$ cat src/rtl/motor_cmd_pkg.sv
// Purpose: shared constants and enums for the UART motor command decoder.
//   SYNC_BYTE / BCAST_CH : framing byte and broadcast channel id
//   state_e              : frame parser states
//   err_e                : rejection cause reported on err_code
package motor_cmd_pkg;

  localparam logic [7:0] SYNC_BYTE = 8'h53;
  localparam logic [7:0] BCAST_CH  = 8'hFF;

  typedef enum logic [1:0] {
    IDLE = 2'd0,
    CHAN = 2'd1,
    POS  = 2'd2,
    CSUM = 2'd3
  } state_e;

  typedef enum logic [1:0] {
    ERR_NONE = 2'd0,
    ERR_CSUM = 2'd1,
    ERR_CH   = 2'd2,
    ERR_TMO  = 2'd3
  } err_e;

endpackage

$ cat src/rtl/cmd_timeout_timer.sv
// Purpose: inter-byte idle timer. Counts enabled cycles since the last clear and
//   pulses expire_o for one cycle once TIMEOUT_CYC idle cycles have elapsed.
// Ports:
//   clk_i, rst_ni : clock, async active-low reset
//   clr_i         : restart the count (takes priority over en_i)
//   en_i          : count this cycle
//   expire_o      : registered one-cycle expiry pulse
module cmd_timeout_timer #(
  parameter int unsigned TIMEOUT_CYC = 868
) (
  input  logic clk_i,
  input  logic rst_ni,
  input  logic clr_i,
  input  logic en_i,
  output logic expire_o
);

  localparam int unsigned CNT_W = $clog2(TIMEOUT_CYC + 1);
  localparam logic [CNT_W-1:0] CNT_MAX  = CNT_W'(TIMEOUT_CYC);
  localparam logic [CNT_W-1:0] CNT_LAST = CNT_W'(TIMEOUT_CYC - 1);

  logic [CNT_W-1:0] cnt_q, cnt_d;
  logic             expire_q, expire_d;

  // Saturating count; expiry is flagged as the count reaches TIMEOUT_CYC.
  always_comb begin
    cnt_d    = cnt_q;
    expire_d = 1'b0;
    if (clr_i) begin
      cnt_d = '0;
    end else if (en_i && (cnt_q != CNT_MAX)) begin
      cnt_d    = cnt_q + CNT_W'(1);
      expire_d = (cnt_q == CNT_LAST);
    end
  end

  always_ff @(posedge clk_i or negedge rst_ni) begin
    if (!rst_ni) begin
      cnt_q    <= '0;
      expire_q <= 1'b0;
    end else begin
      cnt_q    <= cnt_d;
      expire_q <= expire_d;
    end
  end

  assign expire_o = expire_q;

endmodule

$ cat src/rtl/uart_motor_cmd_decoder.sv
// Purpose: parse SYNC/CH/POS.../CSUM frames from the UART byte stream and load the
//   per-channel position registers with a one-cycle update strobe.
// Ports:
//   CLK_10MHZ, RST_N      : clock, async active-low reset
//   rx_valid, rx_data     : received byte strobe and data
//   pos_out               : channel k position at [k*POS_W +: POS_W]
//   pos_strobe            : one-cycle per-channel update pulse
//   frame_ok, frame_err   : one-cycle accept / reject pulses
//   err_code              : cause of the last rejection (sticky)
//   busy                  : a frame is open
module uart_motor_cmd_decoder
  import motor_cmd_pkg::*;
#(
  parameter int unsigned NUM_CH      = 12,
  parameter int unsigned POS_W       = 24,
  parameter int unsigned TIMEOUT_CYC = 868
) (
  input  logic                    CLK_10MHZ,
  input  logic                    RST_N,
  input  logic                    rx_valid,
  input  logic [7:0]              rx_data,
  output logic [NUM_CH*POS_W-1:0] pos_out,
  output logic [NUM_CH-1:0]       pos_strobe,
  output logic                    frame_ok,
  output logic                    frame_err,
  output logic [1:0]              err_code,
  output logic                    busy
);

  localparam int unsigned POS_BYTES = POS_W / 8;
  localparam int unsigned BCNT_W    = 2;
  localparam logic [BCNT_W-1:0] BCNT_LAST = BCNT_W'(POS_BYTES - 1);
  localparam logic [7:0]        CH_LIMIT  = 8'(NUM_CH);

  if (((POS_W % 8) != 0) || (POS_BYTES < 1) || (POS_BYTES > 4) ||
      (NUM_CH < 1) || (NUM_CH > 254)) begin : g_bad_params
    $error("uart_motor_cmd_decoder: unsupported NUM_CH/POS_W");
  end

  state_e              state_q, state_d;
  logic [7:0]          chan_q, chan_d;
  logic [7:0]          csum_q, csum_d;
  logic [BCNT_W-1:0]   bcnt_q, bcnt_d;
  logic [POS_W-1:0]    shadow_q, shadow_d;
  logic [POS_W-1:0]    pos_q [NUM_CH];
  logic [POS_W-1:0]    pos_d [NUM_CH];
  logic [NUM_CH-1:0]   strobe_q, strobe_d;
  logic                ok_q, ok_d;
  logic                err_q, err_d;
  logic [1:0]          code_q, code_d;
  logic                busy_q, busy_d;
  logic                tmo_expire;

  cmd_timeout_timer #(
    .TIMEOUT_CYC(TIMEOUT_CYC)
  ) u_timer (
    .clk_i   (CLK_10MHZ),
    .rst_ni  (RST_N),
    .clr_i   (rx_valid || (state_q == IDLE)),
    .en_i    (state_q != IDLE),
    .expire_o(tmo_expire)
  );

  // Frame parser: next state, shadow/checksum accumulation and register bank writes.
  always_comb begin
    state_d  = state_q;
    chan_d   = chan_q;
    csum_d   = csum_q;
    bcnt_d   = bcnt_q;
    shadow_d = shadow_q;
    pos_d    = pos_q;
    strobe_d = '0;
    ok_d     = 1'b0;
    err_d    = 1'b0;
    code_d   = code_q;

    unique case (state_q)
      IDLE: begin
        if (rx_valid && (rx_data == SYNC_BYTE)) state_d = CHAN;
      end
      CHAN: begin
        if (rx_valid) begin
          chan_d  = rx_data;
          csum_d  = rx_data;
          bcnt_d  = '0;
          state_d = POS;
        end
      end
      POS: begin
        // Payload bytes are data even when they equal SYNC_BYTE.
        if (rx_valid) begin
          shadow_d = (shadow_q << 8) | POS_W'(rx_data);
          csum_d   = csum_q ^ rx_data;
          if (bcnt_q == BCNT_LAST) state_d = CSUM;
          else                     bcnt_d  = bcnt_q + BCNT_W'(1);
        end
      end
      CSUM: begin
        if (rx_valid) begin
          state_d = IDLE;
          if (rx_data != csum_q) begin
            err_d  = 1'b1;
            code_d = ERR_CSUM;
          end else if (chan_q < CH_LIMIT) begin
            ok_d = 1'b1;
            for (int unsigned k = 0; k < NUM_CH; k++) begin
              if (chan_q == 8'(k)) begin
                pos_d[k]    = shadow_q;
                strobe_d[k] = 1'b1;
              end
            end
          end else if (chan_q == BCAST_CH) begin
            ok_d     = 1'b1;
            strobe_d = '1;
            for (int unsigned k = 0; k < NUM_CH; k++) pos_d[k] = shadow_q;
          end else begin
            err_d  = 1'b1;
            code_d = ERR_CH;
          end
        end
      end
      default: state_d = IDLE;
    endcase

    // A byte arriving in the expiry cycle wins over the timeout.
    if (tmo_expire && !rx_valid && (state_q != IDLE)) begin
      state_d = IDLE;
      err_d   = 1'b1;
      code_d  = ERR_TMO;
    end

    busy_d = (state_d != IDLE);
  end

  always_ff @(posedge CLK_10MHZ or negedge RST_N) begin
    if (!RST_N) begin
      state_q  <= IDLE;
      chan_q   <= '0;
      csum_q   <= '0;
      bcnt_q   <= '0;
      shadow_q <= '0;
      for (int unsigned k = 0; k < NUM_CH; k++) pos_q[k] <= '0;
      strobe_q <= '0;
      ok_q     <= 1'b0;
      err_q    <= 1'b0;
      code_q   <= ERR_NONE;
      busy_q   <= 1'b0;
    end else begin
      state_q  <= state_d;
      chan_q   <= chan_d;
      csum_q   <= csum_d;
      bcnt_q   <= bcnt_d;
      shadow_q <= shadow_d;
      pos_q    <= pos_d;
      strobe_q <= strobe_d;
      ok_q     <= ok_d;
      err_q    <= err_d;
      code_q   <= code_d;
      busy_q   <= busy_d;
    end
  end

  for (genvar k = 0; k < NUM_CH; k++) begin : g_pos_out
    assign pos_out[k*POS_W +: POS_W] = pos_q[k];
  end

  assign pos_strobe = strobe_q;
  assign frame_ok   = ok_q;
  assign frame_err  = err_q;
  assign err_code   = code_q;
  assign busy       = busy_q;

endmodule

$ cat config.mk
export PLATFORM = asap7
export DESIGN_NAME = uart_motor_cmd_decoder
export DESIGN_NICKNAME = d
export VERILOG_FILES = /design/src/rtl/motor_cmd_pkg.sv /design/src/rtl/cmd_timeout_timer.sv /design/src/rtl/uart_motor_cmd_decoder.sv
export SDC_FILE = /design/constraint.sdc
export NUM_CORES = 1
export LEC_CHECK = 0
export BUFFER_PORTS_ARGS = -buffer_cell BUFx2_ASAP7_75t_R
export CAP_MARGIN = 15
export CORE_UTILIZATION = 50
export CORNER = BC
export DETAILED_ROUTE_END_ITERATION = 8
export PLACE_DENSITY = 0.7
export SYNTH_ARGS = -nofsm -noshare
export SYNTH_HDL_FRONTEND = slang
export SYNTH_SLANG_ARGS = --single-unit
$ cat constraint.sdc
# times in ps, capacitances in fF
create_clock -name CLK_10MHZ -period 330 [get_ports CLK_10MHZ]
set_clock_uncertainty 10 [all_clocks]
set_input_delay 0 -clock CLK_10MHZ [delete_from_list [all_inputs] [get_ports CLK_10MHZ]]
set_output_delay 0 -clock CLK_10MHZ [all_outputs]
set_load 2 [all_outputs]
==> results by group, run 1 <==
Global routing
  • First-pass GRT wire length: about 9500 um
  • Grt total ovfl: 0
  • Largest net degree at the start of global routing: between 100 and 150
  • Global Route Usage Sum: approximately an eighth
  • Vias in the first global route: around 16000

Outcome
  • Outcome: finished clean

Yosys
  • Netlist cell types: 34
  • Main synth FF type: DFFASRHQNx1
  • Cell count after synthesis: 1651
  • Yosys top cell by area: DFFASRHQNx1
  • Share of the synthesized area in the top cell type: 53.6%
  • Post-synthesis register bit count: 360
  • Post-Syn Area: ~250 um^2
  • Synth cell count leaders: DFFASRHQNx1 (360), INVx1 (336), AOI21x1 (313), OA21x2 (206), AND2x2 (126)
  • Share of synthesized registers carrying an async set or reset: 100%
  • Synthesized area per cell: between 0.15 and 0.2 um^2
  • Count leader, synth: DFFASRHQNx1
  • Synth area leaders: DFFASRHQNx1 (54%), AOI21x1 (14%), OA21x2 (8.3%)
  • Register area share after synthesis: between 50% and 60%
  • Warnings from Yosys: 1

Pwr
  • Power per cell area: 11900 mW/mm^2
  • Leakage power figure: ~200 nW
  • Final Power: between 3 and 4 mW
  • Peak ir drop on the vdd network: between 0.005 and 0.006 V

Worst setup path
  • CP required: about 370 ps
  • Crit path cell chain: XNOR2x2 -> OR4x2 -> OR4x2 -> BUFx6f -> OA21x2 -> AOI21x1
  • Slowest CP cell: DFFASRHQNx1
  • WS Path Type: reg2reg
  • Crit path max fanout: 82
  • Crit-path leading delay family: simple AND/OR/NAND/NOR gates
  • Crit path buffers/inverters: 1
  • CP Launch Type: flop
  • Critical Path Sink Type: flop
  • Worst path max stage delay: 54 ps
  • WP data arrival: ~350 ps
  • Flop2flop setup slack: about 18 ps
  • Critical path's most frequent cell: OR4x2

Min path
  • Hold WC Path Type: in2async

Routing
  • Average wire per standard cell: around 2.6 um
  • Total Wirelength: between 6000 and 7000 um
  • Drt pass-1 iters: 4
  • M2 Wirelength: 2280 um
  • Initial DRC Count: 400
  • Routed M4 length: between 600 and 700 um
  • DR DRC count: 0
  • Vias/cell: around 7
  • Vias: roughly 18000
  • Max layer used: M7
  • DRT antenna net count: 0
  • M3 wire length: 3260 um

Clocking
  • Clk slew on worst S/H paths: 16 ps
  • CTS tree: done
  • Root Buffer: BUFx8
  • Sink Count: 360
  • CTS Hold Bufs: 63
  • Htree depth: 1
  • CTS max path bufs: 3
  • Post CTS Setup Buffer Count: 0
  • Total CTS buffers: 19
  • Later-pin clock latency in the skew report: approximately 69 ps

STA
  • Fin crit share: 94.6%
  • Final Worst Setup Slack: ~18 ps
  • Tightest Pin Transition: 231 ps
  • FMAX: 3.20 GHz
  • RSZ-0062 raised after global routing: no
  • Setup TNS: 0 ps
  • Count of final setup violators: 0
  • Slew Viols, Final: 0
  • Rel. slew slack: 27.8%
  • Minimum clock period after layout: 312 ps
  • Final hold viol count: 0

Placement
  • DP Area: 285 um^2
  • Pre-CTS setup slack: 46.4 ps
  • Port Buffers: about 320
  • Dpl hpwl: 4330 um
  • Placer congestion estimate: approximately 0.57

Cells and area
  • Fin area: approximately 300 um^2
  • Layout area overhead: 16.8%
  • Share of cells above drive strength 1: 35.5%
  • Reg area: 136 um^2
  • Ant. Diodes: 0
  • Multi-input gate area: 86.1 um^2
  • Fillcell total: roughly 2700
  • Nets@finish: roughly 2300

Flow run
  • Max-cap violations: 0

Floorplan
  • Die area: 604 um^2
  • Die height: ~25 um
  • # IOs: ~320
  • Area of the core: 505 um^2
  • Die Width: 24.6 um
  • Cell Rows: 83
  • Starting Density: 50.5%
-- cell usage in the layout, fill, tap and decap left out --
cell type	netlist	final
TIEHIx1	1	360
INVx3	0	2
OA33x2	1	1
AND4x1	6	6
OR4x1	2	2
BUFx2	51	380
AO32x1	2	2
OR2x4	3	3
OR5x1	5	5
BUFx3	21	29
OR4x2	4	4
BUFx8	0	8
BUFx16f	0	17
INVx1	336	336
AO33x2	1	1
OR3x4	2	2
OAI22x1	4	4
NOR2x2	10	10
AO22x1	1	1
AND5x1	2	2
BUFx12	0	2
XOR2x2	2	2
OR2x2	6	6
AND3x1	23	23
AOI21x1	313	313
NOR2x1	23	23
XNOR2x2	8	8
AND2x2	126	126
OAI21x1	7	7
OR3x1	12	12
OA21x2	206	206
NAND2x1	17	17
DFFASRHQNx1	360	360
AO21x1	25	25
BUFx6f	31	13
OA211x2	4	4
-- where the power goes --
group          internal, mW  switching [mW]
sequential             1.51           0.420
clock                 0.584           0.555
combinational         0.208           0.258
total                  2.30            1.23
-- kinds of logic (layout without fill, tap and decap cells) --
group / Yosys count / in the layout / synth area share, %
AO/OA/AOI/OAI: 564 / 564 / 24.4
buffers and inverters: 475 / 787 / 12.6
flip-flops: 360 / 360 / 53.6
AND/OR/NAND/NOR: 241 / 241 / 8.75
XOR/XNOR: 10 / 10 / 0.630
other: 1 / 360 / 0.0172
-- worst reg2reg max path, stage delays in order (launching register included) --
cell	delay [ps]
DFFASRHQNx1	54
XNOR2x2	30
OR4x2	39
OR4x2	40
BUFx6f	24
OA21x2	86
AOI21x1	10
-- flip-flops by register name, summed over array words and instances (netlist names) --
register	cells
bcnt_q	2
busy	1
chan_q	8
csum_q	8
err_code	2
frame_err	1
frame_ok	1
pos_out	288
pos_strobe	12
shadow_q	24
state_q	2
u_timer.cnt_q	10
u_timer.expire_o	1
-- path summary, 6_finish.rpt --
kind                                               from                  endpoint  depth (start not counted)
worst min register to register  err_code[0]$_DFFE_PN0P_   err_code[0]$_DFFE_PN0P_                          1
worst max-delay path              csum_q[2]$_DFFE_PN0P_  pos_out[229]$_DFFE_PN0P_                          6
max in group asynchronous                         RST_N   pos_strobe[7]$_DFF_PN0_                          7
worst min-delay path                              RST_N   pos_out[36]$_DFFE_PN0P_                          6
min in group CLK_10MHZ                       rx_data[4]     csum_q[4]$_DFFE_PN0P_                          8
worst max register to register    csum_q[2]$_DFFE_PN0P_  pos_out[229]$_DFFE_PN0P_                          6
-- through the flow --
stage / instances / hold WS (ps) / utilization, %
2_1_floorplan: 2010 / -26.9 / -
5_1_grt: 2488 / 1.28 / 58.9
4_1_cts: 2487 / 0.304 / 58.9
3_3_place_gp: 2394 / 3.66 / 56.6
3_5_place_dp: 2394 / 5.38 / 56.6
6_report: 2488 / 3.57 / 58.9
-- routing by layer --
metal | up-vias | global-route usage [%]
M2 | 10000 | 29.9
M3 | 1281 | 26.1
M6 | 4 | 0.0102
M5 | 4 | 2.04
M4 | 214 | 2.38
M7 | - | 0.239
M1 | 6113 | -
-- area by class of cell --
cell class              count  share of cell area [%]
tie cells                 360                    5.29
inverters                 336                    4.94
clock inverters             2                  0.0490
well taps                 166                    1.63
repair buffers            421                    10.9
flip-flops and latches    360                    45.9
multi-input cells         815                    29.0
clock buffers              28                    2.33
Power figures use the tool's default switching activity.
==> inputs of run 2 (changes only) <==
--- a/config.mk
+++ b/config.mk
@@ -7,10 +7,13 @@
 export LEC_CHECK = 0
 export BUFFER_PORTS_ARGS = -buffer_cell BUFx2_ASAP7_75t_R
 export CAP_MARGIN = 15
-export CORE_UTILIZATION = 50
+export CELL_PAD_IN_SITES_DETAIL_PLACEMENT = 1
+export CELL_PAD_IN_SITES_GLOBAL_PLACEMENT = 2
+export CORE_MARGIN = 1
+export CORE_UTILIZATION = 35
 export CORNER = BC
 export DETAILED_ROUTE_END_ITERATION = 8
-export PLACE_DENSITY = 0.7
+export PLACE_DENSITY = 0.74
 export SYNTH_ARGS = -nofsm -noshare
 export SYNTH_HDL_FRONTEND = slang
 export SYNTH_SLANG_ARGS = --single-unit
==> constraint.sdc (replaced) <==
# times in ps, capacitances in fF
create_clock -name CLK_10MHZ -period 250 [get_ports CLK_10MHZ]
set_clock_uncertainty 10 [all_clocks]
set_input_delay 0 -clock CLK_10MHZ [delete_from_list [all_inputs] [get_ports CLK_10MHZ]]
set_output_delay 0 -clock CLK_10MHZ [all_outputs]
set_load 2 [all_outputs]
==> results by group, run 2 (same netlist as run 1, synthesis figures left out) <==
Outcome
  • Outcome: complete, but fails checks
  • Failing checks: setup timing

Cells and area
  • Most frequent cells in the layout: BUFx2 (384), DFFASRHQNx1 (360), TIEHIx1 (360)
  • Fin area: approximately 320 um^2
  • Reg area: around 140 um^2
  • Fillcell total: approximately 4600
  • Most common cell after layout, fill and taps aside: BUFx2
  • Max FFs per register: 288
  • Ant. Diodes: 0
  • Layout area overhead: 25.4%
  • Multi-input gate area: around 88 um^2
  • Share of cells above drive strength 1: between 30 and 40%
  • Nets@finish: between 2000 and 2500

Pwr
  • Peak ir drop on the vdd network: 0.00740 V
  • Power per cell area: approximately 15000 mW/mm^2
  • Leakage power figure: between 200 and 250 nW
  • Final Power: about 4.9 mW

Routing
  • Total Wirelength: between 7000 and 8000 um
  • Initial DRC Count: 293
  • Drt pass-1 iters: 5
  • DR DRC count: 0
  • Vias/cell: 6.81
  • Average wire per standard cell: between 2 and 3 um
  • Vias: between 15000 and 20000
  • DRT antenna net count: 0

Floorplan
  • Die Width: slightly below 30 um
  • # IOs: about 320
  • Die area: roughly 840 um^2
  • Starting Density: approximately 35%
  • Die height: roughly 29 um
  • Area of the core: 720 um^2
  • Cell Rows: between 90 and 100

STA
  • Tightest Pin Transition: between 150 and 200 ps
  • RSZ-0062 raised after global routing: yes
  • FMAX: between 3 and 4 GHz
  • Slew Viols, Final: 0
  • Minimum clock period after layout: between 200 and 300 ps
  • Rel. slew slack: approximately half
  • Final hold viol count: 0
  • Final Worst Setup Slack: -12.0 ps
  • Count of final setup violators: about 270
  • Fin crit share: 105%

Global routing
  • Grt total ovfl: 0
  • Global Route Usage Sum: 10.3%
  • GR peak layer: M2
  • First-pass GRT wire length: approximately 11000 um
  • M2 Usage GRT: about a quarter
  • Largest net degree at the start of global routing: 78
  • M4 Track Usage GR: under 10%
  • Vias in the first global route: about 17000
  • Grt M3 use: 21.8%

Worst setup path
  • CP required: roughly 290 ps
  • WS Path Type: reg2reg
  • WP data arrival: slightly above 300 ps
  • Crit path max fanout: 8
  • Slowest CP cell: DFFASRHQNx1
  • Worst path max stage delay: 45 ps
  • CP Launch Type: flop
  • Crit path cell chain: XNOR2x2 -> OR4x2 -> OR4x2 -> BUFx6f -> BUFx12f -> BUFx6f -> OA21x2 -> AOI21x1
  • Critical Path Sink Type: flop

Flow run
  • Max-cap violations: 0

Clocking
  • CTS tree: done
  • Sink Count: 360
  • CTS max path bufs: 3
  • Clk slew on worst S/H paths: around 15 ps
  • Root Buffer: BUFx8
  • Later-pin clock latency in the skew report: 72 ps
  • Htree depth: 1
  • Total CTS buffers: 20

Placement
  • DP Area: about 300 um^2
  • Dpl hpwl: 5250 um
  • Placer congestion estimate: 0.564
  • Port Buffers: 315

Min path
  • Hold WC Path Type: in2reg
-- run 2: changes by cell type in the layout (fill, tap and decap cells not counted), sizes merged --
cell and delta:
BUF +128, INV +2
-- run 2: power breakdown --
part           switching, mW  total [mW]  internal (mW)
clock                  0.782        1.64          0.861
combinational          0.668        1.04          0.368
sequential             0.256        2.25           1.99
total                   1.71        4.93           3.22
-- run 2: timing repair --
item | 4_1_cts | 5_1_grt
setup buffers | 13 | 6
hold endpoints to repair | 417 | 4
hold buffers | 64 | 1
gates cloned | 14 | 9
pin swaps | 10 | 33
endpoints found under the setup margin | 244 | 291
-- run 2: final timing paths --
path	slack, ps	depth (start not counted)	start	endpoint
min in group asynchronous	6	7	RST_N	pos_out[270]$_DFFE_PN0P_
max in group asynchronous	100	8	RST_N	pos_out[62]$_DFFE_PN0P_
hold reg to reg	29	1	err_code[0]$_DFFE_PN0P_	err_code[0]$_DFFE_PN0P_
hold / removal	3	7	rx_data[5]	chan_q[5]$_DFFE_PN0P_
setup / recovery	-12	8	csum_q[2]$_DFFE_PN0P_	pos_out[26]$_DFFE_PN0P_
setup reg to reg	-12	8	csum_q[2]$_DFFE_PN0P_	pos_out[26]$_DFFE_PN0P_
-- run 2: metrics by stage --
| stage | TNS [ps] | setup WS, ps | std cells | hold slack, ps | utilization, % |
|---|---|---|---|---|---|
| after floorplan | -1124 | -6.16 | 2010 | -26.9 | - |
| after global placement | -128 | -4.15 | 2559 | -1.51 | 41.2 |
| after detailed placement | -270 | -5.93 | 2559 | 0.935 | 41.2 |
| after CTS | -602 | -7.12 | 2685 | 0.305 | 43.7 |
| after global routing | -2538 | -15.0 | 2700 | 3.28 | 44.3 |
| final | -1675 | -12.0 | 2700 | 3.34 | 44.3 |
-- run 2: per-layer routing --
metal | up-vias | routed length, um
M4 | 212 | 612
M6 | 0 | 0
M3 | 992 | 3740
M7 | - | 0
M5 | 0 | 179
M1 | 6368 | -
M2 | 10800 | 2890
-- run 2: layout make-up --
type | count | area share, %
tap | 248 | 2.26
timing repair buffer | 545 | 15.4
clock buffer | 32 | 2.42
clock inverter | 4 | 0.114
tie | 360 | 4.93
inverter | 336 | 4.60
sequential | 360 | 42.7
multi-input combinational | 815 | 27.5
-- run 2: critical path, delay by kind of cell (launching register included) --
family,cells,cell delay (ps)
simple gates,2,74
buf+inv,3,53
xor+xnor,1,27
flops,1,45
compound gates,2,28
